===== config.mk =====
export PLATFORM = ihp-sg13g2
export DESIGN_NAME = mem_port_arbiter_flat
export DESIGN_NICKNAME = d
export VERILOG_FILES = /design/src/rtl/mem_port_arbiter_if.sv /design/src/rtl/mem_port_arbiter.sv /design/src/flat_wrapper.sv
export SDC_FILE = /design/constraint.sdc
export NUM_CORES = 1
export LEC_CHECK = 0
export BUFFER_PORTS_ARGS = -buffer_cell sg13g2_buf_2
export CORE_MARGIN = 25
export CORE_UTILIZATION = 53
export CTS_CLUSTER_DIAMETER = 50
export CTS_CLUSTER_SIZE = 4
export DETAILED_ROUTE_END_ITERATION = 16
export PLACE_DENSITY = 0.84
export SKIP_LAST_GASP = 1
export SLEW_MARGIN = 30
export SYNTH_ARGS = -nofsm -noshare
export SYNTH_HDL_FRONTEND = slang
export SYNTH_SLANG_ARGS = --single-unit

===== constraint.sdc =====
create_clock -name clk -period 2.9 [get_ports clk]
set_clock_uncertainty 0.2 [all_clocks]
set_input_delay 0 -clock clk [delete_from_list [all_inputs] [get_ports clk]]
set_output_delay 0 -clock clk [all_outputs]
set_load 0.01 [all_outputs]

===== src/rtl/mem_port_arbiter_if.sv =====
// Bundle of the two cache-side request ports and the single backing-memory port
// served by mem_port_arbiter. slave = arbiter view, master = environment view.
interface mem_port_arbiter_if #(
  parameter int unsigned ADDR_WIDTH = 32,
  parameter int unsigned DATA_WIDTH = 32
);
  // Cache-side ports, packed {M1,M0}
  logic [1:0]              m_req;
  logic [1:0]              m_we;
  logic [2*ADDR_WIDTH-1:0] m_addr;
  logic [2*DATA_WIDTH-1:0] m_wdata;
  logic [1:0]              m_ack;
  logic [1:0]              m_err;
  logic [DATA_WIDTH-1:0]   m_rdata;

  // Backing-memory port
  logic                    mem_req;
  logic                    mem_we;
  logic [ADDR_WIDTH-1:0]   mem_addr;
  logic [DATA_WIDTH-1:0]   mem_wdata;
  logic                    mem_ack;
  logic [DATA_WIDTH-1:0]   mem_rdata;

  modport slave (
    input  m_req, m_we, m_addr, m_wdata, mem_ack, mem_rdata,
    output m_ack, m_err, m_rdata, mem_req, mem_we, mem_addr, mem_wdata
  );

  modport master (
    output m_req, m_we, m_addr, m_wdata, mem_ack, mem_rdata,
    input  m_ack, m_err, m_rdata, mem_req, mem_we, mem_addr, mem_wdata
  );
endinterface


===== src/rtl/mem_port_arbiter.sv =====
// Two-master arbiter for a single-port backing memory: fixed priority with a
// starvation guard, one outstanding transaction, error completion on timeout.
module mem_port_arbiter #(
  parameter int unsigned ADDR_WIDTH = 32,
  parameter int unsigned DATA_WIDTH = 32,
  parameter int unsigned HIGH_PRIO  = 1,
  parameter int unsigned MAX_CONSEC = 4,
  parameter int unsigned TIMEOUT    = 255
) (
  input  logic                 clk,
  input  logic                 rst,
  mem_port_arbiter_if.slave    bus
);

  localparam int unsigned CW = $clog2(MAX_CONSEC + 1);
  localparam int unsigned TW = $clog2(TIMEOUT + 1);
  localparam logic [CW-1:0] MAXC = CW'(MAX_CONSEC);
  localparam logic [TW-1:0] TLIM = TW'(TIMEOUT);
  localparam logic          HP   = HIGH_PRIO[0];
  localparam logic          LP   = ~HIGH_PRIO[0];

  typedef enum logic [1:0] {
    IDLE = 2'd0,
    BUSY = 2'd1,
    DONE = 2'd2
  } state_t;

  state_t                state;
  logic                  grant;
  logic [CW-1:0]         consec;
  logic [TW-1:0]         timer;

  logic                  win;
  logic                  sel_we;
  logic [ADDR_WIDTH-1:0] sel_addr;
  logic [DATA_WIDTH-1:0] sel_wdata;
  logic                  mem_done;
  logic                  timed_out;

  // Winner selection; the low-priority master gets one turn once the
  // high-priority master has used up its consecutive-grant allowance.
  always_comb begin
    win = HP;
    unique case (bus.m_req)
      2'b01:   win = 1'b0;
      2'b10:   win = 1'b1;
      2'b11:   win = (consec == MAXC && grant == HP) ? LP : HP;
      default: win = HP;
    endcase
    sel_we    = bus.m_we[win];
    sel_addr  = win ? bus.m_addr[2*ADDR_WIDTH-1:ADDR_WIDTH]
                    : bus.m_addr[ADDR_WIDTH-1:0];
    sel_wdata = win ? bus.m_wdata[2*DATA_WIDTH-1:DATA_WIDTH]
                    : bus.m_wdata[DATA_WIDTH-1:0];
  end

  // Completion is signalled in the same cycle as mem_ack; a mem_ack coinciding
  // with the timeout takes precedence and completes normally.
  always_comb begin
    mem_done    = (state == BUSY) && bus.mem_ack;
    timed_out   = (state == BUSY) && !bus.mem_ack && (timer == TLIM);
    bus.m_ack   = '0;
    bus.m_err   = '0;
    bus.m_rdata = '0;
    if (mem_done) begin
      bus.m_ack[grant] = 1'b1;
      bus.m_rdata      = bus.mem_rdata;
    end else if (timed_out) begin
      bus.m_ack[grant] = 1'b1;
      bus.m_err[grant] = 1'b1;
    end
  end

  always_ff @(posedge clk) begin
    if (rst) begin
      state         <= IDLE;
      grant         <= 1'b0;
      consec        <= '0;
      timer         <= '0;
      bus.mem_req   <= 1'b0;
      bus.mem_we    <= 1'b0;
      bus.mem_addr  <= '0;
      bus.mem_wdata <= '0;
    end else begin
      unique case (state)
        IDLE: begin
          if (|bus.m_req) begin
            grant         <= win;
            bus.mem_req   <= 1'b1;
            bus.mem_we    <= sel_we;
            bus.mem_addr  <= sel_addr;
            bus.mem_wdata <= sel_wdata;
            if (win == HP && bus.m_req[LP])
              consec <= (consec == MAXC) ? consec : consec + CW'(1);
            else
              consec <= '0;
            state <= BUSY;
          end
        end
        BUSY: begin
          timer <= timer + TW'(1);
          if (bus.mem_ack || timer == TLIM) begin
            bus.mem_req <= 1'b0;
            state       <= DONE;
          end
        end
        DONE: begin
          timer <= '0;
          state <= IDLE;
        end
        default: state <= IDLE;
      endcase
    end
  end

endmodule

===== src/flat_wrapper.sv =====
// flat-port wrapper written by rule: the top's interface ports become plain ports
module mem_port_arbiter_flat 
#(
  parameter int unsigned ADDR_WIDTH = 32,
  parameter int unsigned DATA_WIDTH = 32,
  parameter int unsigned HIGH_PRIO  = 1,
  parameter int unsigned MAX_CONSEC = 4,
  parameter int unsigned TIMEOUT    = 255
)
  (clk, rst, bus_m_req, bus_m_we, bus_m_addr, bus_m_wdata, bus_mem_ack, bus_mem_rdata, bus_m_ack, bus_m_err, bus_m_rdata, bus_mem_req, bus_mem_we, bus_mem_addr, bus_mem_wdata);
  mem_port_arbiter_if #(.ADDR_WIDTH(ADDR_WIDTH), .DATA_WIDTH(DATA_WIDTH)) bus_i ();
  input  logic clk;
  input  logic rst;
  input wire logic [$bits(bus_i.m_req)-1:0] bus_m_req;
  input wire logic [$bits(bus_i.m_we)-1:0] bus_m_we;
  input wire logic [$bits(bus_i.m_addr)-1:0] bus_m_addr;
  input wire logic [$bits(bus_i.m_wdata)-1:0] bus_m_wdata;
  input wire logic [$bits(bus_i.mem_ack)-1:0] bus_mem_ack;
  input wire logic [$bits(bus_i.mem_rdata)-1:0] bus_mem_rdata;
  output wire logic [$bits(bus_i.m_ack)-1:0] bus_m_ack;
  output wire logic [$bits(bus_i.m_err)-1:0] bus_m_err;
  output wire logic [$bits(bus_i.m_rdata)-1:0] bus_m_rdata;
  output wire logic [$bits(bus_i.mem_req)-1:0] bus_mem_req;
  output wire logic [$bits(bus_i.mem_we)-1:0] bus_mem_we;
  output wire logic [$bits(bus_i.mem_addr)-1:0] bus_mem_addr;
  output wire logic [$bits(bus_i.mem_wdata)-1:0] bus_mem_wdata;
  assign bus_i.m_req = bus_m_req;
  assign bus_i.m_we = bus_m_we;
  assign bus_i.m_addr = bus_m_addr;
  assign bus_i.m_wdata = bus_m_wdata;
  assign bus_i.mem_ack = bus_mem_ack;
  assign bus_i.mem_rdata = bus_mem_rdata;
  assign bus_m_ack = bus_i.m_ack;
  assign bus_m_err = bus_i.m_err;
  assign bus_m_rdata = bus_i.m_rdata;
  assign bus_mem_req = bus_i.mem_req;
  assign bus_mem_we = bus_i.mem_we;
  assign bus_mem_addr = bus_i.mem_addr;
  assign bus_mem_wdata = bus_i.mem_wdata;
  mem_port_arbiter #(.ADDR_WIDTH(ADDR_WIDTH), .DATA_WIDTH(DATA_WIDTH), .HIGH_PRIO(HIGH_PRIO), .MAX_CONSEC(MAX_CONSEC), .TIMEOUT(TIMEOUT)) u_core (.clk(clk), .rst(rst), .bus(bus_i));
endmodule

===== ihp-sg13g2_excerpts/config.mk =====
# Excerpt of ihp-sg13g2/config.mk
# The design's config.mk overrides what is set with ?=.
export DONT_USE_CELLS += \
sg13g2_lgcp_1 \
sg13g2_sighold \
sg13g2_slgcp_1 \
sg13g2_dfrbp_2
export MIN_ROUTING_LAYER    ?= Metal2
export MAX_ROUTING_LAYER    ?= Metal5

===== ihp-sg13g2_excerpts/tech.lef =====
# Excerpt of ihp-sg13g2/lef/sg13g2_tech.lef
LAYER Metal1
  TYPE ROUTING ;
  DIRECTION HORIZONTAL ;
  PITCH 0.42 ;
  WIDTH 0.16 ;
END Metal1
LAYER Metal2
  TYPE ROUTING ;
  DIRECTION VERTICAL ;
  PITCH 0.48 ;
  WIDTH 0.20 ;
END Metal2
LAYER Metal3
  TYPE ROUTING ;
  DIRECTION HORIZONTAL ;
  PITCH 0.42 ;
  WIDTH 0.20 ;
END Metal3
LAYER Metal4
  TYPE ROUTING ;
  DIRECTION VERTICAL ;
  PITCH 0.48 ;
  WIDTH 0.20 ;
END Metal4
LAYER Metal5
  TYPE ROUTING ;
  DIRECTION HORIZONTAL ;
  PITCH 0.42 ;
  WIDTH 0.20 ;
END Metal5
# Excerpt of ihp-sg13g2/lef/sg13g2_stdcell.lef
SITE CoreSite
  CLASS CORE ;
  SIZE 0.48 BY 3.78 ;
END CoreSite

===== ihp-sg13g2_excerpts/setRC.tcl =====
# Excerpt of ihp-sg13g2/setRC.tcl
# Resistance in kohm and capacitance in pF, per um of wire. Final timing uses extracted values instead.
set_layer_rc -layer Metal2 -resistance 2.53519E-03 -capacitance 1.69121E-04
set_layer_rc -layer Metal3 -resistance 1.54329E-03 -capacitance 1.82832E-04
set_layer_rc -layer Metal4 -resistance 6.31424E-04 -capacitance 1.66454E-04
set_layer_rc -layer Metal5 -resistance 6.84051E-04 -capacitance 8.57431E-05
set_wire_rc -signal -resistance 2.07259E-03 -capacitance 1.73072E-04
set_wire_rc -clock -resistance 2.48603E-03 -capacitance 1.44812E-04

===== ihp-sg13g2_excerpts/cells.lib =====
/* An excerpt, not the whole library; the values are those that the flow read. Cells: for some kinds
   of gate, the type with the most total area after synthesis of run 1. It also covers part of the
   worst setup path after synthesis of run 1. Delay tables are given for some arcs of that path, cut
   to the rows and columns near its slews and loads. Further tables are examples, with their first
   few index points only. Other cells, attributes and tables are omitted. */
/* ihp-sg13g2/lib/sg13g2_stdcell_typ_1p20V_25C.lib */
library (sg13g2_stdcell_typ_1p20V_25C) {
  delay_model : table_lookup;
  capacitive_load_unit (1,pf);
  leakage_power_unit : "1pW";
  time_unit : "1ns";
  voltage_unit : "1V";
  input_threshold_pct_fall : 50;
  input_threshold_pct_rise : 50;
  nom_temperature : 25;
  nom_voltage : 1.2;
  output_threshold_pct_fall : 50;
  output_threshold_pct_rise : 50;
  slew_lower_threshold_pct_fall : 20;
  slew_lower_threshold_pct_rise : 20;
  slew_upper_threshold_pct_fall : 80;
  slew_upper_threshold_pct_rise : 80;
  operating_conditions (sg13g2_stdcell_typ_1p20V_25C) {
    process : 1;
    temperature : 25;
    voltage : 1.2;
  }
  power_lut_template (POWER_7x7ds1) {
    variable_1 : input_transition_time;
    variable_2 : total_output_net_capacitance;
  }
  lu_table_template (TIMING_DELAY_7x7ds1) {
    variable_1 : input_net_transition;
    variable_2 : total_output_net_capacitance;
  }
  power_lut_template (passive_POWER_7x1ds1) {
    variable_1 : input_transition_time;
  }
  cell (sg13g2_buf_8) {
    area : 23.5872;
    pin (X) {
      direction : "output";
      function : "A";
      timing () {
        related_pin : "A";
        timing_sense : positive_unate;
        timing_type : combinational;
        cell_rise (TIMING_DELAY_7x7ds1) {
          index_1 ("0.0186, 0.0966, 0.174, 0.3294");
          index_2 ("0.001, 0.1872, 0.312");
          values ( \
            "0.0558704, 0.128711, 0.172578", \
            "0.0936785, 0.167695, 0.211413", \
            "0.118276, 0.194256, 0.23788", \
            "0.153844, 0.234287, 0.277558" \
          );
        }
      }
    }
    pin (A) {
      direction : "input";
      capacitance : 0.00856578;
    }
  }
  cell (sg13g2_dfrbpq_1) {
    area : 48.9888;
    cell_leakage_power : 510.516;
    pin (Q) {
      direction : "output";
      function : "IQ";
      timing () {
        related_pin : "CLK";
        timing_sense : non_unate;
        timing_type : rising_edge;
        cell_fall (TIMING_DELAY_7x7ds1) {
          index_1 ("0.0186, 0.0966");
          index_2 ("0.001, 0.0234");
          values ( \
            "0.154285, 0.209118", \
            "0.191894, 0.246853" \
          );
        }
      }
    }
    pin (CLK) {
      direction : "input";
      capacitance : 0.00276968;
      internal_power () {
        rise_power (passive_POWER_7x1ds1) {
          index_1 ("0.0186, 0.0966, 0.174");
          values ( \
            "0.0110468, 0.0106605, 0.0106869" \
          );
        }
      }
    }
    pin (D) {
      direction : "input";
      capacitance : 0.00141962;
    }
    pin (RESET_B) {
      direction : "input";
      capacitance : 0.00508666;
    }
    ff (IQ,IQN) {
      clear : "RESET_B'";
      clocked_on : "CLK";
      next_state : "D";
    }
  }
  cell (sg13g2_nand3_1) {
    area : 9.072;
    pin (Y) {
      direction : "output";
      function : "!(A*B*C)";
      timing () {
        related_pin : "C";
        timing_sense : negative_unate;
        timing_type : combinational;
        cell_rise (TIMING_DELAY_7x7ds1) {
          index_1 ("0.0186, 0.0966");
          index_2 ("0.001, 0.0234");
          values ( \
            "0.0313866, 0.0958941", \
            "0.0617536, 0.139592" \
          );
        }
      }
    }
    pin (A) {
      direction : "input";
      capacitance : 0.00287977;
    }
    pin (B) {
      direction : "input";
      capacitance : 0.00300949;
    }
    pin (C) {
      direction : "input";
      capacitance : 0.00297917;
    }
  }
  cell (sg13g2_nand4_1) {
    area : 10.8864;
    cell_leakage_power : 91.5718;
    pin (Y) {
      direction : "output";
      function : "!(A*B*C*D)";
      timing () {
        related_pin : "C";
        timing_sense : negative_unate;
        timing_type : combinational;
        cell_fall (TIMING_DELAY_7x7ds1) {
          index_1 ("0.0186, 0.0966");
          index_2 ("0.001, 0.0234");
          values ( \
            "0.0791897, 0.257114", \
            "0.10484, 0.287102" \
          );
        }
      }
      internal_power () {
        related_pin : "D";
        rise_power (POWER_7x7ds1) {
          index_1 ("0.0186, 0.0966");
          index_2 ("0.001, 0.0234, 0.039");
          values ( \
            "0.00263713, 0.00259477, 0.00259175", \
            "0.00240867, 0.00250077, 0.00244315" \
          );
        }
      }
    }
    pin (A) {
      direction : "input";
      capacitance : 0.00287103;
    }
    pin (B) {
      direction : "input";
      capacitance : 0.00301034;
    }
    pin (C) {
      direction : "input";
      capacitance : 0.00302907;
    }
    pin (D) {
      direction : "input";
      capacitance : 0.00299934;
    }
  }
  cell (sg13g2_nor3_2) {
    area : 16.3296;
    pin (Y) {
      direction : "output";
      function : "!(A+B+C)";
      timing () {
        related_pin : "B";
        timing_sense : negative_unate;
        timing_type : combinational;
        cell_rise (TIMING_DELAY_7x7ds1) {
          index_1 ("0.0186, 0.0966");
          index_2 ("0.001, 0.0468");
          values ( \
            "0.0646975, 0.269395", \
            "0.0892436, 0.298488" \
          );
        }
      }
    }
    pin (A) {
      direction : "input";
      capacitance : 0.00575969;
    }
    pin (B) {
      direction : "input";
      capacitance : 0.0057518;
    }
    pin (C) {
      direction : "input";
      capacitance : 0.00557185;
    }
  }
  cell (sg13g2_nor4_1) {
    area : 10.8864;
    cell_leakage_power : 99.7618;
    pin (Y) {
      direction : "output";
      function : "!(A+B+C+D)";
    }
    pin (A) {
      direction : "input";
      capacitance : 0.00298675;
    }
    pin (B) {
      direction : "input";
      capacitance : 0.003003;
    }
    pin (C) {
      direction : "input";
      capacitance : 0.00297233;
    }
    pin (D) {
      direction : "input";
      capacitance : 0.00283259;
    }
  }
  cell (sg13g2_or2_1) {
    area : 9.072;
    pin (X) {
      direction : "output";
      function : "(A+B)";
      timing () {
        related_pin : "B";
        timing_sense : positive_unate;
        timing_type : combinational;
        cell_fall (TIMING_DELAY_7x7ds1) {
          index_1 ("0.0186, 0.0966");
          index_2 ("0.001, 0.0234");
          values ( \
            "0.0860163, 0.150795", \
            "0.117977, 0.183621" \
          );
        }
      }
    }
    pin (A) {
      direction : "input";
      capacitance : 0.00246875;
    }
    pin (B) {
      direction : "input";
      capacitance : 0.00229712;
    }
  }
}

; Use of the excerpt's cells after synthesis of run 1
[synth_cell_usage]
columns = lib_cell, n, total_area_um2
row1 = dfrbpq_1, 80, 3919.1
row2 = nand4_1, 69, 751.2
row3 = nor4_1, 68, 740.3
row4 = nand3_1, 68, 616.9
row5 = buf_8, 12, 283.0
row6 = or2_1, 3, 27.2
row7 = nor3_2, 1, 16.3
row8 = types not in the excerpt (19), 374, 2990.1
row9 = all cells, 675, 9344.1

; Slew, load and delay along the worst setup path after synthesis of run 1
; No wires, ideal clock.
[synth_launch]
path_kind = reg-to-reg
launch_clock_arrival_ns = 0.0000
[synth_path_arcs]
columns = lib_cell, pins, edge_in_out, in_slew_ns, fanout, load_pF, arc_delay_ns
row1 = dfrbpq_1, CLK->Q, rise->fall, 0.0000, 1, 0.0036, 0.1515
row2 = buf_4, A->X, fall->fall, 0.0218, 9, 0.0272, 0.0822
row3 = or2_1, B->X, fall->fall, 0.0356, 1, 0.0036, 0.1003
row4 = buf_4, A->X, fall->fall, 0.0298, 4, 0.0186, 0.0801
row5 = nor3_2, B->Y, fall->rise, 0.0296, 2, 0.0114, 0.1146
row6 = buf_8, A->X, rise->rise, 0.1089, 10, 0.0592, 0.1208
row7 = buf_8, A->X, rise->rise, 0.0459, 10, 0.0314, 0.0811
row8 = nand4_1, C->Y, rise->fall, 0.0302, 1, 0.0029, 0.0978
row9 = nand3_1, C->Y, fall->rise, 0.0862, 1, 0.0014, 0.0591
[synth_capture]
arrival_ns = 0.8876
required_time_ns = 2.5780
slack_ns = 1.6904

==> results of run 1 <==
## registers in the layout, summed over array words and instances, names as in the netlist
name	flops
u_core.bus.mem_addr	32
u_core.bus.mem_wdata	32
u_core.timer	8
u_core.consec	3
u_core.state	2
u_core.bus.mem_req	1
u_core.bus.mem_we	1
u_core.grant	1
## cell usage in the layout, fill, tap and decap left out, drive strengths merged, types with 36 or more instances in the layout
master and n:
buf 386, dlygate4sd3 162, dfrbpq 80, tiehi 80
nand2 77, inv 71, o21ai 70, nand4 69
nor4 68, nand3 68, and2 36
## per-stage QoR
stage	worst slack, ns	cell area [um2]	instances	total power [W]	utilization
after floorplan	1.69	9920	754	0.00194	-
after global placement	1.30	12200	1046	0.00214	0.721
after detailed placement	1.27	12200	1046	0.00215	0.721
after CTS	0.536	15300	1225	0.00303	0.900
after global routing	0.223	15300	1225	0.00319	0.900
final	0.407	15300	1225	0.00309	0.900
## routing by layer
metal,GRT usage,vias to the layer above,wire length (um)
Metal1,-,3431,-
Metal3,0.207,655,15600
Metal4,0.0341,14,4880
Metal5,0,-,79
Metal2,0.388,3465,18000
## layout make-up
type                       instances  area [um2]
multi-input combinational        446        4190
timing repair buffer             531        5810
sequential                        80        3920
clock buffer                      17         392
tie                               80         581
fill                             485        1690
inverter                          71         386
## power breakdown
part	switching, W	internal, W	total, W
Combinational	0.000343	0.000358	0.000701
Clock	0.000312	0.000416	0.000727
Sequential	0.0000433	0.00162	0.00167
Total	0.000698	0.00240	0.00309
## cell families (layout without fill, tap and decap cells)
kind of cell / Yosys count / count (layout) / synth area share
buffers and inverters: 148 / 619 / 0.132
other: 1 / 80 / 0.000777
AOI/OAI and AO/OA: 81 / 81 / 0.0792
muxes: 4 / 4 / 0.00777
and+or+nand+nor: 360 / 360 / 0.360
xor gates and xnor gates: 1 / 1 / 0.00155
DFF: 80 / 80 / 0.419
## how the worst max path moves through the flow
| stage | from | end | slack (ns) | depth (start not counted) |
|---|---|---|---|---|
| 2_1_floorplan | u_core.state[0]$_SDFFE_PP0P_ | u_core.bus.mem_addr[0]$_SDFFE_PP0P_ | 1.69 | 8 |
| 3_3_place_gp | u_core.grant$_SDFFE_PP0P_ | u_core.bus.mem_addr[24]$_SDFFE_PP0P_ | 1.30 | 7 |
| 3_5_place_dp | u_core.grant$_SDFFE_PP0P_ | u_core.bus.mem_addr[24]$_SDFFE_PP0P_ | 1.27 | 7 |
| 4_1_cts | u_core.grant$_SDFFE_PP0P_ | u_core.bus.mem_wdata[5]$_SDFFE_PP0P_ | 0.54 | 9 |
| 5_1_grt | u_core.grant$_SDFFE_PP0P_ | u_core.bus.mem_wdata[7]$_SDFFE_PP0P_ | 0.22 | 9 |
| 6_report | u_core.grant$_SDFFE_PP0P_ | u_core.bus.mem_wdata[7]$_SDFFE_PP0P_ | 0.41 | 9 |
## worst min-delay path: stages
cell and delay, ns:
buf_2 0.06, and2_1 0.06, buf_2 0.08
## repair_timing
action	4_1_cts	5_1_grt
hold endpoints to repair	81	0
setup buffers	0	0
hold buffers	162	0
resized for setup	0	0
==> metrics, run 1 <==
yosys synthesis warning count 1; hold slack -0.00158 ns; largest net degree at the start of global routing 17; Tcrit/Tclk final 0.860; clock-pin slew on the worst setup and hold paths 0.04 ns; max-fanout violation count 1; crit-path max FO 8; average cell area after synthesis 13.8 um2; Final GP Congestion 0.634; ys flop type dfrbpq_1; area leader, netlist dfrbpq_1; MaxCap Viol Count 0; family with the most delay on the worst path buffers and inverters; Ports 269; 1st-iter DRT viols 984; share of post-route cells with drive strength above 1 0.234; Yosys cell types 26; DRC Markers 0; WS Path Type reg2reg; root buffer cell buf_4; Final min period 2.49 ns; Avg Vias per Cell 6.18; Worst Path Required 2.91 ns; antenna violations before repair 0; nets@finish 1,394; Syn Std Cell Area 0.00934 mm2; max_slew headroom 0.872; routed len/inst 31.5 um; peak supply drop 3.53 mV; Die Wd 183 um; most instantiated library cell after synthesis dfrbpq_1; Crit Reg-Reg Endpoint u_core.bus.mem_wdata[7]$_SDFFE_PP0P_; first-pass iteration count of the detailed router 5; H-tree depth 4; CP peak stage delay 0.42 ns; Syn Inst Count 675; power per cell area 203 mW/mm2; arrival time worst endpoint 2.51 ns; fmax 0.401 GHz; r2r setup slk 0.41 ns; post-synthesis sequential area ratio 0.419; CTS tree done; CP Cell Sequence nor2b_1, a21o_1, buf_1, buf_1, buf_1, nand4_1, dlygate4sd3_1, nand3_1, dlygate4sd3_1; ranking of synthesized cells by area dfrbpq_1 (42%), nand4_1 (8.0%), nor4_1 (7.9%); Worst-Skew Late Latency 0.33 ns; grt ovf 0; CP dominant cell by count buf_1; n_taps 0; via count 7,565; CP startpoint kind register; Pleak 271 nW; Synth top area share 0.419; Fin. Hold Viols 4; Tightest Pin Transition 0.321 ns; Core ar. 0.0170 mm2; chip height 183 um; Commonest cells post-synth dfrbpq_1 (80), nand2_1 (77), inv_1 (71), o21ai_1 (70), nand4_1 (69); RSZ-0062 raised after global routing no; launch point of the worst reg-to-reg path u_core.grant$_SDFFE_PP0P_; hold path start bus_mem_rdata[22]; Hold Path End bus_m_rdata[22]; Core Rows 34; Ant. Diodes 0; worst path bufs/invs 5; all-layer global routing usage 0.151; first-pass GRT wire length 55,800 um; vias in the first global route 7,172; R2R depth 9; crit end category register; final WL 38,600 um; CTS buffer count 17; final setup vio count 0; post-route ant nets 0; Area Growth Syn to Fin 63.5%; hold crit path type in2out; Pins Over Slew Limit 0; CP max stage cell dlygate4sd3_1; failing checks hold timing, fanout limit; starting density of the core 0.551; port bufs 268; total clock sinks 80; clk buf depth 2; Die Area 0.0334 mm2; setup TNS 0 ns; Post-DP HPWL 23,700 um; hold path cells 3; outcome finished with violations; register bit total from synthesis 80
No activity file was read; power rests on OpenSTA's default activity.
==> run 2: changes to the inputs <==
CELL_PAD_IN_SITES_DETAIL_PLACEMENT = 0   (was not set)
CELL_PAD_IN_SITES_GLOBAL_PLACEMENT = 1   (was not set)
CORE_UTILIZATION = 39   (was 53)
==> run 2 against run 1 <==
The run still ends with hold timing, fanout limit unresolved. Critical endpoint is now u_core.bus.mem_wdata[5]$_SDFFE_PP0P_. Hold slack got worse by 0.00098 ns. Sequential share of layout area decreased by 0.33 points. Non-clock buffer count is 12 lower. Sequential power barely moved. Power rose by 14%. Count of clock-buffer cells in the layout stayed put. Highest routed layer unchanged.
==> metrics, run 2 (synthesis results as in run 1) <==
outcome finished with violations; failing checks hold timing, fanout limit; largest net degree at the start of global routing 17 (unchanged); vias in the first global route 6,794 (-5.3%); Core Rows 40 (+18%); 1st-iter DRT viols 507 (-48%); Final Core Density 0.664 (-0.236); combinational share of power 0.188 (-0.039); Final min period 2.49 ns (+0.000873 ns); Worst-Skew Late Latency 0.29 ns (-0.04 ns); CTS tree done; setup TNS 0 ns (unchanged); Die Area 0.0419 mm2 (+26%); Ports 269 (unchanged); Power, Total 0.00351 W (+14%); Avg Vias per Cell 5.48 (-11%); Die Wd 205 um (+12%); peak supply drop 6.03 mV (+70%); chip height 205 um (+12%); CP peak stage delay 0.44 ns (+0.02 ns); Area Growth Syn to Fin 65.6%; commonest non-fill, non-tap cell in the layout buf_2; family with the most delay on the worst path buffers and inverters; sequential fraction of design power 0.473 (-0.065); Post-CTS Setup Bufs 0 (unchanged); root buffer cell buf_8; CP max stage cell dlygate4sd3_1; Tcrit/Tclk final 0.860 (about the same); first-pass iteration count of the detailed router 5 (unchanged); DP Worst Slack 1.13 ns (-0.143 ns); nets@finish 1,382 (-0.86%); fmax 0.401 GHz (about the same); Pins Over Slew Limit 0 (unchanged); hold slack -0.00255 ns (-0.000978 ns); routed len/inst 26.3 um (-16%); Post-DP HPWL 24,300 um (+2.4%); Fin. Hold Viols 4 (unchanged); MaxCap Viol Count 0 (unchanged); sequential cell area 0.00392 mm2 (unchanged); Worst Path Required 2.87 ns (-0.04 ns); Tightest Pin Transition 0.330 ns (+0.00922 ns); worst path bufs/invs 8 (+3); port bufs 268 (unchanged); arrival time worst endpoint 2.47 ns (-0.04 ns); Psw 0.000709 W (+1.5%); CP Cell Sequence dlygate4sd3_1, buf_2, buf_1, nor3_2, buf_1, buf_1, buf_1, nand4_1, dlygate4sd3_1, nand3_1, dlygate4sd3_1; crit-path max FO 8 (unchanged); layout filler cell count 1,205 (+150%); final WL 32,000 um (-17%); Largest regs u_core.bus.mem_addr (32), u_core.bus.mem_wdata (32), u_core.timer (8); CP dominant cell by count buf_1; grt ovf 0 (unchanged); via count 6,650 (-12%); post-cts gate resize count 0 (unchanged); max-fanout violation count 1 (unchanged); first-pass GRT wire length 47,300 um (-15%); n_taps 0 (unchanged); most frequent cells in the layout buf_2 (268), dlygate4sd3_1 (154), buf_1 (97), dfrbpq_1 (80), tiehi (80); post-route cell area 0.0155 mm2 (+1.3%); CTS buffer count 17 (unchanged); Ant. Diodes 0 (unchanged); Net Sw Frac 0.202 (-0.0239); Pleak 614 nW (+130%); WS Path Type in2reg; clock power share 0.339 (+0.104); Core ar. 0.0233 mm2 (+37%); Final GP Congestion 0.632 (-0.32%); Multi-input gate area 0.00419 mm2 (unchanged); RSZ-0062 raised after global routing no; post-route ant nets 0 (unchanged); # hold bufs at CTS 154 (-4.9%); antenna violations before repair 0 (unchanged); clock-pin slew on the worst setup and hold paths 0.03 ns (about the same); H-tree depth 4 (unchanged); total clock sinks 80 (unchanged); final setup vio count 0 (unchanged); DRC Markers 0 (unchanged); all-layer global routing usage 0.0991 (-0.0519); Final WS setup 0.406 ns (-0.000873 ns); Area after DPL 0.0122 mm2 (-0.24%); CP startpoint kind input port; internal power 0.00280 W (+17%); power per cell area 227 mW/mm2 (+12%); share of post-route cells with drive strength above 1 0.237 (+0.00232); clk buf depth 2 (unchanged); max_slew headroom 0.868 (-0.00368); starting density of the core 0.401 (-0.150); crit end category register; hold crit path type in2out
==> run 2: metal layers <==
layer	vias to the layer above	track usage	routed length, um
Metal1	3416	-	-
Metal2	3013	0.239	15900
Metal3	215	0.160	14600
Metal4	6	0.00745	1510
Metal5	-	0	16
==> run 2: worst paths after layout <==
check	start	end	slack, ns	depth (start not counted)
worst min-delay path	bus_mem_rdata[23]	bus_m_rdata[23]	-0.003	3
worst min register to register	u_core.bus.mem_req$_SDFFE_PP0P_	u_core.bus.mem_req$_SDFFE_PP0P_	0.11	2
worst max register to register	u_core.state[1]$_SDFFE_PP0P_	u_core.bus.mem_wdata[5]$_SDFFE_PP0P_	0.47	9
worst max-delay path	rst	u_core.bus.mem_wdata[5]$_SDFFE_PP0P_	0.41	11
==> run 2: worst min-delay path: stages <==
cell and delay, ns:
buf_2 0.06, and2_1 0.06, buf_2 0.08
==> run 2: per-stage QoR <==
step / hold slack, ns / std cells
after global placement: -0.00351 / 1042
after floorplan: -0.129 / 754
final: -0.00255 / 1213
after CTS: 0.000547 / 1213
after detailed placement: -0.00320 / 1042
after global routing: 0.00384 / 1213
==> run 2: power groups by stage <==
stage	clock network [W]	registers [W]	logic [W]
2_1_floorplan	0	0.00168	0.000253
3_3_place_gp	0	0.00167	0.000478
3_5_place_dp	0	0.00167	0.000479
4_1_cts	0.00121	0.00166	0.000651
5_1_grt	0.00125	0.00167	0.000720
6_report	0.00119	0.00166	0.000661
==> run 2: area by class of cell <==
type	count	area share
clock buffers	17	0.0484
inverters	71	0.0250
multi-input cells	446	0.271
flip-flops and latches	80	0.253
tie cells	80	0.0375
repair buffers	519	0.365
==> run 3: changes to the inputs <==
CORE_UTILIZATION = 36   (was 39)
PLACE_DENSITY = 0.78   (was 0.84)
clock period = 2.7 ns   (was 2.9 ns; I/O delays follow)
==> run 3 against run 2 <==
The run still ends with hold timing, fanout limit unresolved. Register-to-register slack got worse by 0.15 ns. First-iteration DRC count decreased by 27%. Flip-flop and latch count unchanged. Largest cell class unchanged. Largest power group unchanged.
==> metrics, run 3 (synthesis results as in run 1) <==
outcome finished with violations; failing checks hold timing, fanout limit; CTS buffer count 17 (unchanged); total clock sinks 80 (unchanged); Largest regs u_core.bus.mem_addr (32), u_core.bus.mem_wdata (32), u_core.timer (8); power per cell area 243 mW/mm2 (+7.1%); GR Util Metal4 0.000783 (-0.00667); Pleak 740 nW (+20%); post-route ant nets 0 (unchanged); DRC Markers 0 (unchanged); Power, Total 0.00378 W (+7.5%); crit end category register; clock-pin slew on the worst setup and hold paths 0.03 ns (about the same); Core ar. 0.0255 mm2 (+9.3%); Worst Path Required 2.69 ns (-0.18 ns); hold slack -0.00293 ns (-0.000373 ns); Pins Over Slew Limit 0 (unchanged); grt ovf 0 (unchanged); via count 6,619 (-0.47%); hold path cells 3 (unchanged); CP Cell Sequence nor2b_1, a21o_1, buf_1, buf_1, nand4_1, dlygate4sd3_1, nand3_1, dlygate4sd3_1; DP Worst Slack 0.984 ns (-0.142 ns); first-pass iteration count of the detailed router 4 (-1); all-layer global routing usage 0.0957 (-0.00346); routed len/inst 26.9 um (+2.0%); Final min period 2.38 ns; Worst-Skew Late Latency 0.30 ns (about the same); WS Path Type reg2reg; starting density of the core 0.367 (-0.0340); GR Layer Usage Metal3 0.157 (-0.00279); antenna violations before repair 0 (unchanged); setup TNS 0 ns (unchanged); 1st-iter DRT viols 371 (-27%); share of post-route cells with drive strength above 1 0.237 (+0.000866); final WL 32,700 um (+2.4%); MaxCap Viol Count 0 (unchanged); CP max stage cell dlygate4sd3_1; chip height 211 um (+3.1%); n_taps 0 (unchanged); Tightest Pin Transition 0.349 ns (+0.0192 ns); Avg Vias per Cell 5.44 (-0.79%); CP peak stage delay 0.43 ns (about the same); Ports 269 (unchanged); Die Area 0.0446 mm2 (+6.3%); crit-path max FO 8 (unchanged); Final GP Congestion 0.623 (-1.3%); Die Wd 211 um (+3.1%); RSZ-0062 raised after global routing no; CTS tree done; Metal2 Use GR 0.233 (-0.00556); final setup vio count 0 (unchanged); grt peak-use layer Metal2; peak supply drop 4.01 mV (-34%); Final Core Density 0.610 (-0.0539); H-tree depth 4 (unchanged); most frequent cells in the layout buf_2 (270), dlygate4sd3_1 (157), buf_1 (96), dfrbpq_1 (80), tiehi (80); port bufs 268 (unchanged); root buffer cell buf_8; CP Depth 8 (-3); R2R depth 8 (-1); Ant. Diodes 0 (unchanged); clk buf depth 2 (unchanged); family with the most delay on the worst path buffers and inverters; Area after DPL 0.0122 mm2 (about the same); Area Growth Syn to Fin 66.2%; post-cts gate resize count 0 (unchanged); post-route cell area 0.0155 mm2 (+0.39%); vias in the first global route 6,787 (-0.10%); Tcrit/Tclk final 0.882; worst path bufs/invs 4 (-4); nets@finish 1,386 (+0.29%); first-pass GRT wire length 48,100 um (+1.8%); max_slew headroom 0.861 (-0.00765); commonest non-fill, non-tap cell in the layout buf_2; Fin. Hold Viols 6 (+2); max-fanout violation count 1 (unchanged); fmax 0.420 GHz; largest net degree at the start of global routing 17 (unchanged); Core Rows 42 (+5.0%); hold crit path type in2out; Post-DP HPWL 24,900 um (+2.5%); arrival time worst endpoint 2.37 ns (-0.10 ns); Final WS setup 0.319 ns (-0.0869 ns); CP startpoint kind register
-- run 3: power breakdown --
group | internal, W | switching, W | total [W]
logic | 0.000381 | 0.000330 | 0.000711
clock network | 0.000887 | 0.000396 | 0.00128
registers | 0.00175 | 0.0000381 | 0.00178
total | 0.00301 | 0.000764 | 0.00378
-- run 3: area by class of cell --
type | count | area (um2)
inverters | 71 | 386
repair buffers | 523 | 5710
fillers | 1400 | 9920
multi-input cells | 446 | 4190
flip-flops and latches | 80 | 3920
clock buffers | 17 | 749
tie cells | 80 | 581
-- run 3: path summary, 6_finish.rpt --
path                              startpoint  slack [ns]                                    to
min reg2reg  u_core.bus.mem_req$_SDFFE_PP0P_        0.12       u_core.bus.mem_req$_SDFFE_PP0P_
max reg2reg        u_core.grant$_SDFFE_PP0P_        0.32  u_core.bus.mem_addr[28]$_SDFFE_PP0P_
min                         bus_mem_rdata[5]      -0.003                        bus_m_rdata[5]
max                u_core.grant$_SDFFE_PP0P_        0.32  u_core.bus.mem_addr[28]$_SDFFE_PP0P_
-- run 3: metal layers --
layer   vias to the layer above  wire, um
Metal1                     3411         -
Metal2                     3023     16500
Metal3                      181     15200
Metal4                        4      1060
Metal5                        -         7
-- run 3: through the flow --
stage / hold WS, ns / std cells
finish: -0.00293 / 1217
global route: 0.00773 / 1217
CTS: 0.0000840 / 1217
detailed placement: -0.00234 / 1043
global placement: -0.00381 / 1043
floorplan: -0.129 / 754
-- run 3: what timing repair did --
action	4_1_cts	5_1_grt
hold endpoints to repair	85	0
setup buffers	0	0
hold buffers	157	0
-- run 3: worst register-to-register path, stage delays in order (launching register included) --
cell	delay (ns)
dfrbpq_1	0.23
nor2b_1	0.15
a21o_1	0.25
buf_1	0.22
buf_1	0.20
nand4_1	0.17
dlygate4sd3_1	0.43
nand3_1	0.05
dlygate4sd3_1	0.37
